### src/rtl/mem_access_unit.sv
// Data-memory access sequencer: scalar load/store and 64-bit vector store over a gnt/rvalid bus.
// Latency: store 1 cycle after gnt, load 1 cycle after rvalid; results registered, then one DONE cycle.
// Backpressure: StallMem holds the pipeline until DONE; a missing gnt/rvalid aborts after TIMEOUT_CYC cycles.
module mem_access_unit #(
  parameter int TIMEOUT_CYC = 255
) (
  input  logic        clk,
  input  logic        rst,
  input  logic [31:0] AluOutM,
  input  logic [31:0] StoreDataM,
  input  logic [3:0]  MemWriteM,
  input  logic        MemToRegM,
  input  logic [2:0]  RegWriteM,
  input  logic        MemWriteVecM,
  input  logic [63:0] VecRegWriteData,
  output logic        bus_req,
  output logic        bus_we,
  output logic [31:0] bus_addr,
  output logic [31:0] bus_wdata,
  output logic [3:0]  bus_be,
  input  logic        bus_gnt,
  input  logic        bus_rvalid,
  input  logic [31:0] bus_rdata,
  output logic        StallMem,
  output logic [31:0] LoadDataW,
  output logic        LoadValid,
  output logic        BusErr
);

  // Counter only has to reach TIMEOUT_CYC-1 (the last waiting cycle before abort).
  localparam int CW = $clog2(TIMEOUT_CYC + 1);
  localparam logic [CW-1:0] CNT_LAST = CW'(TIMEOUT_CYC - 1);

  typedef enum logic [2:0] {S_IDLE, S_REQ, S_WAIT, S_VEC2, S_DONE} state_t;
  typedef enum logic [1:0] {K_LD, K_ST, K_VEC} kind_t;

  state_t        state_q, state_d;
  kind_t         kind_q, kind_d;
  logic [1:0]    off_q, off_d;
  logic [2:0]    ltype_q, ltype_d;
  logic [CW-1:0] cnt_q, cnt_d;
  logic          bus_req_q, bus_req_d;
  logic          bus_we_q, bus_we_d;
  logic [3:0]    bus_be_q, bus_be_d;
  logic [31:0]   bus_addr_q, bus_addr_d;
  logic [31:0]   bus_wdata_q, bus_wdata_d;
  logic [31:0]   load_data_q, load_data_d;
  logic          load_valid_q, load_valid_d;
  logic          bus_err_q, bus_err_d;

  logic          access;
  logic          drop_bus;
  logic          abort;
  logic [7:0]    ld_byte;
  logic [15:0]   ld_half;
  logic [31:0]   ld_fmt;

  assign access   = MemWriteVecM | (MemWriteM != 4'b0000) | MemToRegM;
  assign StallMem = access & (state_q != S_DONE);

  assign bus_req   = bus_req_q;
  assign bus_we    = bus_we_q;
  assign bus_be    = bus_be_q;
  assign bus_addr  = bus_addr_q;
  assign bus_wdata = bus_wdata_q;
  assign LoadDataW = load_data_q;
  assign LoadValid = load_valid_q;
  assign BusErr    = bus_err_q;

  // Extract and extend the addressed byte/half from the returned word.
  always_comb begin
    ld_byte = 8'(bus_rdata >> {off_q, 3'b000});
    ld_half = off_q[1] ? bus_rdata[31:16] : bus_rdata[15:0];
    case (ltype_q)
      3'd1:    ld_fmt = {{24{ld_byte[7]}}, ld_byte};
      3'd2:    ld_fmt = {{16{ld_half[15]}}, ld_half};
      3'd4:    ld_fmt = {24'h0, ld_byte};
      3'd5:    ld_fmt = {16'h0, ld_half};
      default: ld_fmt = bus_rdata;
    endcase
  end

  // Next-state and registered-output logic for the access sequencer.
  always_comb begin
    state_d      = state_q;
    kind_d       = kind_q;
    off_d        = off_q;
    ltype_d      = ltype_q;
    cnt_d        = cnt_q + CW'(1);
    bus_req_d    = bus_req_q;
    bus_we_d     = bus_we_q;
    bus_be_d     = bus_be_q;
    bus_addr_d   = bus_addr_q;
    bus_wdata_d  = bus_wdata_q;
    load_data_d  = load_data_q;
    load_valid_d = 1'b0;
    bus_err_d    = 1'b0;
    drop_bus     = 1'b0;
    abort        = 1'b0;

    unique case (state_q)
      S_IDLE: begin
        cnt_d = '0;
        if (access) begin
          state_d    = S_REQ;
          off_d      = AluOutM[1:0];
          ltype_d    = RegWriteM;
          bus_req_d  = 1'b1;
          bus_addr_d = {AluOutM[31:2], 2'b00};
          if (MemWriteVecM) begin
            kind_d      = K_VEC;
            bus_we_d    = 1'b1;
            bus_be_d    = 4'hF;
            bus_wdata_d = VecRegWriteData[31:0];
          end else if (MemWriteM != 4'b0000) begin
            // A store that also flags a load is performed as the store alone.
            kind_d      = K_ST;
            bus_we_d    = 1'b1;
            bus_be_d    = MemWriteM << AluOutM[1:0];
            bus_wdata_d = StoreDataM << {AluOutM[1:0], 3'b000};
          end else begin
            kind_d      = K_LD;
            bus_we_d    = 1'b0;
            bus_be_d    = 4'hF;
            bus_wdata_d = 32'h0;
          end
        end
      end
      S_REQ: begin
        if (bus_gnt) begin
          cnt_d = '0;
          if (kind_q == K_VEC) begin
            state_d     = S_VEC2;
            bus_addr_d  = bus_addr_q + 32'd4;
            bus_wdata_d = VecRegWriteData[63:32];
          end else begin
            drop_bus = 1'b1;
            state_d  = (kind_q == K_ST) ? S_DONE : S_WAIT;
          end
        end else if (cnt_q == CNT_LAST) begin
          abort = 1'b1;
        end
      end
      S_VEC2: begin
        if (bus_gnt) begin
          drop_bus = 1'b1;
          state_d  = S_DONE;
        end else if (cnt_q == CNT_LAST) begin
          abort = 1'b1;
        end
      end
      S_WAIT: begin
        if (bus_rvalid) begin
          load_data_d  = ld_fmt;
          load_valid_d = 1'b1;
          state_d      = S_DONE;
        end else if (cnt_q == CNT_LAST) begin
          abort = 1'b1;
        end
      end
      S_DONE: begin
        // One cycle of release so the pipeline advances; never starts a new access here.
        cnt_d   = '0;
        state_d = S_IDLE;
      end
      default: state_d = S_IDLE;
    endcase

    if (abort) begin
      drop_bus    = 1'b1;
      bus_err_d   = 1'b1;
      load_data_d = 32'h0;
      state_d     = S_DONE;
    end

    if (drop_bus) begin
      bus_req_d   = 1'b0;
      bus_we_d    = 1'b0;
      bus_be_d    = 4'h0;
      bus_addr_d  = 32'h0;
      bus_wdata_d = 32'h0;
    end
  end

  // All sequencer state; reset clears everything immediately, even mid-transaction.
  always_ff @(posedge clk or posedge rst) begin
    if (rst) begin
      state_q      <= S_IDLE;
      kind_q       <= K_LD;
      off_q        <= 2'b00;
      ltype_q      <= 3'd0;
      cnt_q        <= '0;
      bus_req_q    <= 1'b0;
      bus_we_q     <= 1'b0;
      bus_be_q     <= 4'h0;
      bus_addr_q   <= 32'h0;
      bus_wdata_q  <= 32'h0;
      load_data_q  <= 32'h0;
      load_valid_q <= 1'b0;
      bus_err_q    <= 1'b0;
    end else begin
      state_q      <= state_d;
      kind_q       <= kind_d;
      off_q        <= off_d;
      ltype_q      <= ltype_d;
      cnt_q        <= cnt_d;
      bus_req_q    <= bus_req_d;
      bus_we_q     <= bus_we_d;
      bus_be_q     <= bus_be_d;
      bus_addr_q   <= bus_addr_d;
      bus_wdata_q  <= bus_wdata_d;
      load_data_q  <= load_data_d;
      load_valid_q <= load_valid_d;
      bus_err_q    <= bus_err_d;
    end
  end

endmodule
### config.mk
export PLATFORM = asap7
export DESIGN_NAME = mem_access_unit
export DESIGN_NICKNAME = d
export VERILOG_FILES = /design/src/rtl/mem_access_unit.sv
export SDC_FILE = /design/constraint.sdc
export NUM_CORES = 1
export LEC_CHECK = 0
export BUFFER_PORTS_ARGS = -buffer_cell BUFx2_ASAP7_75t_R
export CAP_MARGIN = 20
export CORE_AREA = 1 1 18 18.2
export CORNER = BC
export CTS_CLUSTER_DIAMETER = 8
export DETAILED_ROUTE_END_ITERATION = 12
export DIE_AREA = 0 0 19 19.2
export PLACE_DENSITY_LB_ADDON = 0.25
export SYNTH_ARGS = -nofsm -noshare
export SYNTH_HDL_FRONTEND = slang
export SYNTH_SLANG_ARGS = --single-unit
export TNS_END_PERCENT = 50
### constraint.sdc
# times in ps, capacitances in fF
create_clock -name clk -period 330 [get_ports clk]
set_input_delay 16.5 -clock clk [delete_from_list [all_inputs] [get_ports clk]]
set_output_delay 16.5 -clock clk [all_outputs]
set_load 3 [all_outputs]
## Word-level counts from Yosys, hierarchy flattened

Cells that the tools add are included.

- Register bits after elaboration: 122
- Word-level logic and storage cells: 108
- Input bits: 173
- Output and inout port bits: 105

- Bitwise logic cells: 3
- Mux-type cells: 54
- Reduce and logical (&&, ||, !) cells: 14
- Equality and inequality tests: 19
- Shifts and indexed selects: 3
- Add/sub/neg operators: 2

Operators by type and width:

| operator | count |
|---|---|
| two-way mux 32 bit | 13 |
| case mux 32 bit (2 select lines) | 2 |
| case mux 32 bit (4 select lines) | 1 |
| adder 32 x 3 -> 32 bit, second input constant | 1 |
| left shift 32 x 5 -> 32 bit | 1 |
| >> shifter 32 x 5 -> 8 bit | 1 |
| != test 3 bit, second input constant | 8 |
| two-way mux 3 bit | 7 |
| two-way mux 4 bit | 5 |
| two-way mux 1 bit | 19 |
| two-way mux 16 bit | 1 |
| case mux 8 bit (2 select lines) | 1 |
| case mux 3 bit (4 select lines) | 1 |
| equality test 3 x 2 -> 1 bit, second input constant | 3 |
| equality test 3 bit, second input constant | 3 |
| adder 8 x 1 -> 8 bit, second input constant | 1 |
| equality test 8 bit, second input constant | 1 |
| two-way mux 8 bit | 1 |
| AND reduction 4 bit | 2 |
| nonzero test 2 bit | 4 |
| equality test 3 x 1 -> 1 bit, second input constant | 2 |
| AND reduction 2 bit | 3 |
| case mux 1 bit (2 select lines) | 2 |
| nonzero test 4 bit | 1 |
| other kinds (9) | 11 |

## Depth between registers and ports, before layout

Gate-level depths: netlist (run 1).

- Depth in word-level cells: 7
- Gate-level depth with buffers: 10
- Gate-level depth less buffers: 6

## Worst setup path after synthesis (run 1)

No wires, ideal clock.

- Path kind: reg2reg
- Start: register cnt_q[4]
- End: register bus_wdata_q[17], in the netlist bus_wdata[17]
- Buffers on the path: 2
- Stages on the path, launching flop included: 9
- Slack: 81.4 ps
- Data arrival time: 233.6 ps
- Library setup time: 14.9 ps
- Clock period less this slack: 248.6 ps
- Cell sequence: DFFASRHQNx1 -> OR4x1 -> OR4x1 -> OA33x2 -> BUFx6f -> AOI22x1 -> AND2x4 -> BUFx3 -> AO32x1

- Cells in the longest elaborated chain, start to end: 7
- Elaborated cells between the ends (all ways): 12

Ends and longest elaborated chain:

| item | line | source |
|---|---|---|
| from (decl) | 41 | `logic [CW-1:0] cnt_q, cnt_d;` |
| from (signal assigned) | 206 | `cnt_q <= cnt_d;` |
| equality test 8 bit * | 140, 148, 157 |  |
| two-way mux 1 bit * | 140, 148, 157 |  |
| two-way mux 1 bit (on tied branches) | 130, 153 |  |
| case mux 1 bit (2 select lines) * | 101 | `unique case (state_q)` |
| two-way mux 1 bit * | 169 | `if (abort) begin` |
| != test 3 bit (no source line) or nonzero test 3 bit (tied branches) | - |  |
| AND reduction 4 bit (no source line) | - |  |
| to (signal assigned) | 211 | `bus_wdata_q <= bus_wdata_d;` |
| to (decl) | 46 | `logic [31:0] bus_wdata_q, bus_wdata_d;` |

Mark *: on every way between the ends. The rest lies on a longest branch, timed or not.
A chain may end at the register's enable or synchronous reset.

## Final worst setup path (run 1)

- Start: register cnt_q[4]
- End: register bus_wdata_q[18], in the netlist bus_wdata[18]

Same word-level chain as after synthesis.

==> results of run 1 <==
layout make-up:
| class | count | area, sq um |
|---|---|---|
| Tap cell | 126 | 3.67 |
| Clock inverter | 3 | 0.248 |
| Sequential cell | 120 | 45.5 |
| Inverter | 133 | 5.85 |
| Multi-Input combinational cell | 560 | 57.6 |
| Tie cell | 122 | 5.34 |
| Clock buffer | 28 | 5.44 |
| Timing Repair Buffer | 519 | 38.2 |
| Fill cell | 1597 | 127 |
through the flow:
| step | setup slack, ps | util [%] | cell area (sq um) | power [mW] |
|---|---|---|---|---|
| 3_3_place_gp | 57.7 | 48.4 | 140 | 3.28 |
| 6_report | 40.1 | 56.1 | 162 | 4.14 |
| 2_1_floorplan | 81.4 | - | 119 | 2.86 |
| 5_1_grt | 28.4 | 56.1 | 162 | 4.28 |
| 3_5_place_dp | 55.1 | 48.4 | 140 | 3.29 |
| 4_1_cts | 41.7 | 56.1 | 162 | 4.14 |
routing by layer:
metal	GRT usage (%)	wire, microns	part of all wire (%)	vias to the layer above
M4	5.62	508	15	177
M1	-	-	-	4252
M7	0	0	0	-
M5	3.46	161	4.6	0
M6	0	0	0	0
M3	23.3	1670	48	991
M2	24.7	1160	33	6033
placed cells by master, fill, tap and decap left out, types with 3 or more instances in the layout:
| cell type | count |
|---|---|
| TIEHIx1 | 120 |
| NAND2x1 | 23 |
| OR4x1 | 12 |
| BUFx6f | 3 |
| AO21x1 | 140 |
| BUFx12 | 6 |
| DFFASRHQNx1 | 120 |
| OR5x1 | 6 |
| AND2x2 | 61 |
| BUFx3 | 12 |
| INVx1 | 132 |
| AO221x1 | 34 |
| AO22x1 | 27 |
| BUFx8 | 3 |
| NOR2x1 | 4 |
| OR2x2 | 31 |
| AND3x1 | 43 |
| OR3x1 | 23 |
| AO32x1 | 66 |
| OA211x2 | 8 |
| AO222x2 | 7 |
| XOR2x2 | 3 |
| OAI21x1 | 7 |
| BUFx2 | 506 |
| AND5x1 | 3 |
| OA21x2 | 38 |
| NOR3x1 | 3 |
| BUFx10 | 16 |
| AND4x1 | 7 |
worst paths after layout:
| kind | from | endpoint | slack [ps] |
|---|---|---|---|
| max in group asynchronous | rst | BusErr$_DFF_PP0_ | 254 |
| setup / recovery | cnt_q[4]$_DFF_PP0_ | bus_wdata[18]$_DFFE_PP0P_ | 40 |
| hold / removal | VecRegWriteData[18] | bus_wdata[18]$_DFFE_PP0P_ | 2 |
| hold reg to reg | bus_addr[31]$_DFFE_PP0P_ | bus_addr[31]$_DFFE_PP0P_ | 43 |
| setup reg to reg | cnt_q[4]$_DFF_PP0_ | bus_wdata[18]$_DFFE_PP0P_ | 40 |
| min in group asynchronous | rst | bus_addr[31]$_DFFE_PP0P_ | 9 |
cells by family after synthesis:
family	Yosys count	share of synthesized area, %
adders and majority gates	1	0.115
buffers and inverters	199	9.64
DFF	120	39.8
other	2	0.0766
AOI/OAI and AO/OA	337	32.3
xor gates and xnor gates	5	0.702
and+or+nand+nor	217	17.3
repair_timing:
| action | in CTS | in global routing |
|---|---|---|
| hold buffers | 228 | 1 |
| setup buffers | 0 | 0 |
| endpoints found under the hold margin | 148 | 1 |
tightest hold or removal path: cells and delay by family:
kind                   cells  cell delay (ps)
AOI/OAI and AO/OA          2               35
buffers and inverters      2               24
power breakdown:
group / internal, mW / switching, mW / leakage (nW)
Sequential: 0.864 / 0.168 / 13.4
Clock: 0.461 / 0.228 / 5.30
Combinational: 1.18 / 1.24 / 60.6
state kept, by name (all words and copies together) (netlist names):
name and cells:
LoadValid 1, bus_be 4, BusErr 1, off_q 2, ltype_q 3, bus_wdata 32
bus_req 1, bus_addr 30, LoadDataW 32, state_q 3, bus_we 1, kind_q 2
cnt_q 8
==> flow_summary.toml, run 1 <==
[cells_and_area]
stdcell_count = 1611
antenna-diode-count = 0
nets = 1646
drive_gt1_share_pct = 47.5
syn2layout_area_growth_pct = 41.7

[clocking]
cts_buffers = 17
htree_levels = 4
cts_max_path_buffers = 2
cts-resized-gates = 0
cts_tree = "done"
path_clk_slew_ps = 11
clk_latency_ps = 63
cts_sinks = 120
cts-root-buf = "BUFx4"

[setup_path]
cp_common_cell = "OR4x1"
max_stage_delay_ps = 51
critPathBufInv = 1
crit_type = "flop to flop"
worst-path-stages = 7
crit_path_top_delay_cell = "DFFASRHQNx1"
cp.required_ps = 377
crit_fanout = 19
cp_data_arrival_time_ps = 337
start_kind = "flop"
cp_cell_sequence = "OR4x1 > OR4x1 > OA33x2 > AOI22x1 > AND2x4 > AO32x1 > BUFx2"
crit_path_end_kind = "flop"
cp_top_family = "compound AO/OA/AOI/OAI gates"
ff2ff_path_depth = 7

[global_routing]
grt_start_max_net_pins = 56
grt_pass1_vias = 10800
grt_use_total_pct = 11.6
grt-ovfl-total = 0
grt_pass1_wl_microns = 5420

[sta]
totalNegativeSetupSlack_ps = 0
max_slew_margin_pct = 65.2
period_share_pct = 87.9
hold_violations = 0
hold_slack_ps = 2.06
min_period_ps = 290
tightestPinTransition_ps = 111
slew_viol_final = 0
max_freq_mhz = 3450
setup_violations = 0
rsz0062_at_grt = "false"
clock_skew_ps = 4.03

[synthesis]
synthArstFlopShare_pct = 100
synth_most_common_cell = "AO21x1"
ys_seq_elements = 120
synth_top_area_cell = "DFFASRHQNx1"
synth-seq-area-share_pct = 39.8
synthCells = 881
synth.top_cell.area_share_pct = 39.8
yosys-top-cells-area = "DFFASRHQNx1 (40%), AO21x1 (11%), AO32x1 (6.7%), INVx1 (5.1%), AND2x2 (4.7%)"
synth_ff_type = "DFFASRHQNx1"
synth_common_cells = "AO21x1 (140), INVx1 (133), DFFASRHQNx1 (120)"
synth.avg_cell_area_sq_um = 0.130
netlist_area_sq_um = 114
ys_types = 37
yosys_warnings = 1

[worst_hold_path]
hold_class = "input pin to flop"
worstHoldPathCells = 4

[die]
initial_core_util_pct = 39.6
fp-row-count = 63
core_sq_um = 288
die_x_microns = 19
die_h_microns = 19.2
die_area_sq_um = 365
io_pins = 278

[drt]
drc_errors = 0
postRouteAntennaNets = 0
via_count = 11500
drt_iter0_drc = 327
via_per_inst = 7.11
drt_first_pass_iters = 4
wl_per_cell_microns = 2.17
routed_wl_microns = 3500

[place]
dp_hpwl_microns = 2530
place_congestion = 0.580
numPlacedInstances = 1351
portBuffers = 275

[outcome]
run_status = "finished, final reports clean"

[pwr]
power.density_nw_per_um2 = 25600
ir_worst_vdd_v = 0.00827
p_leak_nw = 79.3

[run]
drv_cap = 0
No activity file was read; power rests on OpenSTA's default activity.
==> inputs of run 2 (changes only) <==
HOLD_SLACK_MARGIN = 5.0   (was default)
clock period = 345 ps   (was 330 ps; I/O delays follow)
==> run 2 against run 1 <==
Compared with the run above:
- critical endpoint is now bus_addr[30]$_DFFE_PP0P_
- clock power shrank 10%
- sequential power is 4% lower
- wire length grew 1.3%
- total power shrank 4.2%
- largest cell class unchanged
- fmax shrank 1.9%
- sequential share of layout area fell by 0.40 points
- via count is 0.60% higher
- highest routed layer unchanged
- global-route usage increased by 0.12 points
==> flow_summary.toml, run 2 (synthesis gave the netlist of run 1 again) <==
[outcome]
run_status = "finished, final reports clean"

[place]
dp_hpwl_microns = 2530
place_congestion = 0.583
portBuffers = 275

[cells_and_area]
syn2layout_area_growth_pct = 43.8
nets = 1685
final_common_cell = "BUFx2"
final_cell_mix = "BUFx2 (550), AO21x1 (140), INVx1 (132), DFFASRHQNx1 (120), TIEHIx1 (120)"
drive_gt1_share_pct = 48.8
post-route-util_pct = 57.0
fill_cells = 1557
antenna-diode-count = 0

[die]
die_h_microns = 19.2
fp-row-count = 63
die_x_microns = 19
initial_core_util_pct = 39.6
die_area_sq_um = 365
core_sq_um = 288
io_pins = 278

[clocking]
cts_sinks = 120
cts-root-buf = "BUFx4"
cts-resized-gates = 0
htree_levels = 4
cts_max_path_buffers = 2
clk_latency_ps = 62
post-cts-setup-buffer-count = 0
path_clk_slew_ps = 10
cts_tree = "done"
holdBufCountCts = 269
cts_buffers = 17

[global_routing]
grt_start_max_net_pins = 68
grt_pass1_vias = 10900
grt-ovfl-total = 0
grt_pass1_wl_microns = 5500
grt_use_total_pct = 11.7

[drt]
routed_wl_microns = 3540
drt_iter0_drc = 337
wl_m3_microns = 1670
via_per_inst = 6.99
m4_length_microns = 482
wl_m2_microns = 1230
drc_errors = 0
postRouteAntennaNets = 0
drt_first_pass_iters = 4
wl_per_cell_microns = 2.15
via_count = 11500

[sta]
tightestPinTransition_ps = 190
min_period_ps = 296
setup_violations = 0
hold_slack_ps = 5.83
period_share_pct = 85.7
max_freq_mhz = 3380
clock_skew_ps = 3.81
slew_viol_final = 0
totalNegativeSetupSlack_ps = 0
hold_violations = 0
rsz0062_at_grt = "false"
max_slew_margin_pct = 40.5

[run]
drv_cap = 0

[pwr]
power.density_nw_per_um2 = 24200
p_leak_nw = 80.5
ir_worst_vdd_v = 0.00924

[setup_path]
ff2ff_path_depth = 8
crit_path_end_kind = "flop"
rr_endpoint = "bus_addr[30]$_DFFE_PP0P_"
crit_fanout = 39
rr_startpoint = "cnt_q[4]$_DFF_PP0_"
ff2ff_setup_slack_ps = 49
cp.required_ps = 400
start_kind = "flop"
max_stage_delay_ps = 52
startpoint = "cnt_q[4]$_DFF_PP0_"
crit_type = "flop to flop"
cp_cell_sequence = "OR4x1 > OR4x1 > OA33x2 > AO32x1 > BUFx3 > AO21x1 > AO32x1 > BUFx2"
cp_data_arrival_time_ps = 351
crit_path_top_delay_cell = "DFFASRHQNx1"

[worst_hold_path]
hold_class = "input pin to asynchronous set/reset pin"
==> run 2: cell types whose count changed in the layout (fill, tap and decap cells not counted), sizes merged <==
cell	change
BUF	+40
INV	-3
==> run 2: final cells by class <==
class	instances	area, sq um	area share [%]
timing repair buffer	558	41.1	25.0
sequential	120	45.5	27.7
tie	122	5.34	3.25
clock buffer	29	5.21	3.17
tap	126	3.67	2.24
inverter	133	5.85	3.56
multi-input combinational	560	57.6	35.1
==> run 2: metrics by stage <==
stage / std cells / setup WS, ps / instance area (sq um) / total power, mW
2_1_floorplan: 1001 / 96.4 / 119 / 2.74
6_report: 1648 / 49.4 / 164 / 3.97
3_3_place_gp: 1350 / 68.5 / 139 / 3.14
3_5_place_dp: 1350 / 65.4 / 139 / 3.15
4_1_cts: 1648 / 50.4 / 164 / 3.96
5_1_grt: 1648 / 42.1 / 164 / 4.10
==> run 2: per-layer routing <==
metal | vias to the layer above | global-route usage (%) | part of all wire (%)
M7 | - | 0 | 0
M3 | 931 | 23.2 | 47
M6 | 0 | 0 | 0
M5 | 0 | 3.71 | 4.5
M2 | 6100 | 25.5 | 35
M1 | 4328 | - | -
M4 | 163 | 5.24 | 14
==> run 2: worst max path at each step <==
stage | endpoint | slack [ps] | cells past startpoint
finish | bus_addr[30]$_DFFE_PP0P_ | 49 | 8
global placement | bus_addr[22]$_DFFE_PP0P_ | 68 | 7
global route | bus_wdata[16]$_DFFE_PP0P_ | 42 | 8
floorplan | bus_wdata[17]$_DFFE_PP0P_ | 96 | 8
detailed placement | bus_addr[19]$_DFFE_PP0P_ | 65 | 7
CTS | bus_wdata[16]$_DFFE_PP0P_ | 50 | 8
==> run 2: power by group <==
part	internal, mW	switching (mW)
clock network	0.412	0.205
registers	0.827	0.161
logic	1.16	1.20
==> run 2: critical path, delay by kind of cell, from the launching register on <==
family	cells	cell delay [ps]
buffers and inverters	2	47
AOI/OAI and AO/OA	4	122
DFF	1	52
and+or+nand+nor	2	59
==> inputs of run 3 (changes only) <==
clock period = 265 ps   (was 345 ps; I/O delays follow)
==> run 3 against run 2 <==
Compared with the run above:
- first-iteration DRC count up 26%
- wire length rose by 4.6%
- critical path depth unchanged
- final area is 4.7% higher
- cell count grew 6.3%
- combinational power is 43% higher
- critical endpoint is now bus_wdata[11]$_DFFE_PP0P_
- largest power group unchanged
==> flow_summary.toml, run 3 (synthesis gave the netlist of run 1 again) <==
[outcome]
run_status = "finished, final reports clean"

[die]
die_area_sq_um = 365
initial_core_util_pct = 39.6
die_h_microns = 19.2
io_pins = 278
die_x_microns = 19
fp-row-count = 63
core_sq_um = 288

[sta]
clock_skew_ps = 3.39
setup_ws_ps = 3.39
tightestPinTransition_ps = 96.9
period_share_pct = 98.7
setup_violations = 0
max_slew_margin_pct = 69.7
min_period_ps = 262
slew_viol_final = 0
rsz0062_at_grt = "true"
hold_violations = 0
max_freq_mhz = 3820

[drt]
m4_length_microns = 495
wl_per_cell_microns = 2.11
drt_first_pass_iters = 4
drc_errors = 0
routed_wl_microns = 3700
wl_m3_microns = 1810
wl_m2_microns = 1240
via_per_inst = 6.88
postRouteAntennaNets = 0
drt_iter0_drc = 425
via_count = 12100

[worst_hold_path]
hold_class = "input pin to flop"
min_from = "MemWriteM[1]"
hold_path_end = "bus_be[1]$_DFFE_PP0P_"
worstHoldPathCells = 6

[cells_and_area]
drive_gt1_share_pct = 52.2
post-route-util_pct = 59.6
nets = 1786
final_cell_mix = "BUFx2 (627), AO21x1 (140), INVx1 (132), DFFASRHQNx1 (120), TIEHIx1 (120)"
syn2layout_area_growth_pct = 50.5
final_common_cell = "BUFx2"
fin_area_sq_um = 172
antenna-diode-count = 0

[clocking]
clk_latency_ps = 62
cts_tree = "done"
htree_levels = 4
cts_sinks = 120
path_clk_slew_ps = 11
cts_max_path_buffers = 2
cts_buffers = 17
cts-root-buf = "BUFx4"

[setup_path]
crit_path_end_kind = "flop"
crit_path_top_delay_cell = "DFFASRHQNx1"
start_kind = "flop"
critPathBufInv = 2
rr_endpoint = "bus_wdata[11]$_DFFE_PP0P_"
ff2ff_setup_slack_ps = 3
rr_startpoint = "cnt_q[2]$_DFF_PP0_"
max_stage_delay_ps = 49
crit_type = "flop to flop"
cp_cell_sequence = "OR4x1 > OR4x1 > OA33x2 > BUFx3 > AOI22x1 > BUFx3 > AND3x1 > AO21x1"
cp_top_family = "simple AND/OR/NAND/NOR gates"
cp.required_ps = 313
crit_fanout = 21
ff2ff_path_depth = 8
cp_data_arrival_time_ps = 310

[run]
drv_cap = 0

[place]
place_area_sq_um = 141
dp_hpwl_microns = 2570
portBuffers = 275
place_congestion = 0.575
dpl_worst_slack_ps = 0.0664

[global_routing]
grt_use_total_pct = 11.9
grt_pass1_vias = 11100
grt-ovfl-total = 0
grt_start_max_net_pins = 44
grt_pass1_wl_microns = 5560

[pwr]
power.density_nw_per_um2 = 31200
p_leak_nw = 86.5
ir_worst_vdd_v = 0.0108
power.total_mw = 5.37
## run 3: changes by cell type in the layout (fill, tap and decap cells not counted), sizes merged
cell  previous run  this run
BUF            587       681
INV            133       143
## run 3: layout make-up
| class | instances | area [sq um] |
|---|---|---|
| Clock inverter | 10 | 0.846 |
| Tap cell | 126 | 3.67 |
| Multi-Input combinational cell | 560 | 57.8 |
| Timing Repair Buffer | 659 | 49.0 |
| Clock buffer | 22 | 3.99 |
| Inverter | 133 | 5.85 |
| Sequential cell | 120 | 45.5 |
| Tie cell | 122 | 5.34 |
| Fill cell | 1572 | 116 |
## run 3: through the flow
stage	TNS [ps]	hold slack (ps)	instances
global route	-17.0	5.23	1752
finish	0	7.06	1752
global placement	0	30.2	1369
detailed placement	0	30.2	1369
CTS	0	-17.1	1682
floorplan	0	17.8	1001
## run 3: timing repair
action,CTS,global route
endpoints found under the setup margin,10,13
hold endpoints to repair,161,41
hold buffers,281,68
pin swaps,0,3
setup buffers,0,1
gates resized for setup,1,3
cloned,0,1
## run 3: worst max-delay path by stage
| stage | start | to | slack (ps) | cells after the start |
|---|---|---|---|---|
| 4_1_cts | cnt_q[2]$_DFF_PP0_ | LoadDataW[15]$_DFFE_PP0P_ | 6 | 7 |
| 6_report | cnt_q[2]$_DFF_PP0_ | bus_wdata[11]$_DFFE_PP0P_ | 3 | 8 |
| 3_3_place_gp | cnt_q[2]$_DFF_PP0_ | bus_addr[23]$_DFFE_PP0P_ | 3 | 7 |
| 3_5_place_dp | cnt_q[2]$_DFF_PP0_ | bus_addr[23]$_DFFE_PP0P_ | 0.07 | 7 |
| 5_1_grt | cnt_q[2]$_DFF_PP0_ | bus_wdata[4]$_DFFE_PP0P_ | -2 | 8 |
| 2_1_floorplan | cnt_q[4]$_DFF_PP0_ | bus_wdata[17]$_DFFE_PP0P_ | 16 | 8 |
## run 3: where the power goes
group | leakage [nW] | switching, mW | total (mW) | internal, mW
Combinational | 68.8 | 1.66 | 3.38 | 1.71
Sequential | 13.4 | 0.179 | 1.25 | 1.07
Clock | 4.34 | 0.306 | 0.740 | 0.434
## run 3: metal layers
layer | vias up | part of all wire [%] | global-route usage, %
M7 | - | 0 | 0
M6 | 0 | 0 | 0
M5 | 2 | 4.4 | 3.52
M4 | 185 | 13 | 5.51
M3 | 1041 | 49 | 24.1
M2 | 6298 | 33 | 25.1
M1 | 4533 | - | -
## run 3: tightest hold or removal path: cells and delay by family
kind / cells / cell delay [ps]
buffers and inverters: 3 / 31
AO/OA/AOI/OAI: 3 / 37
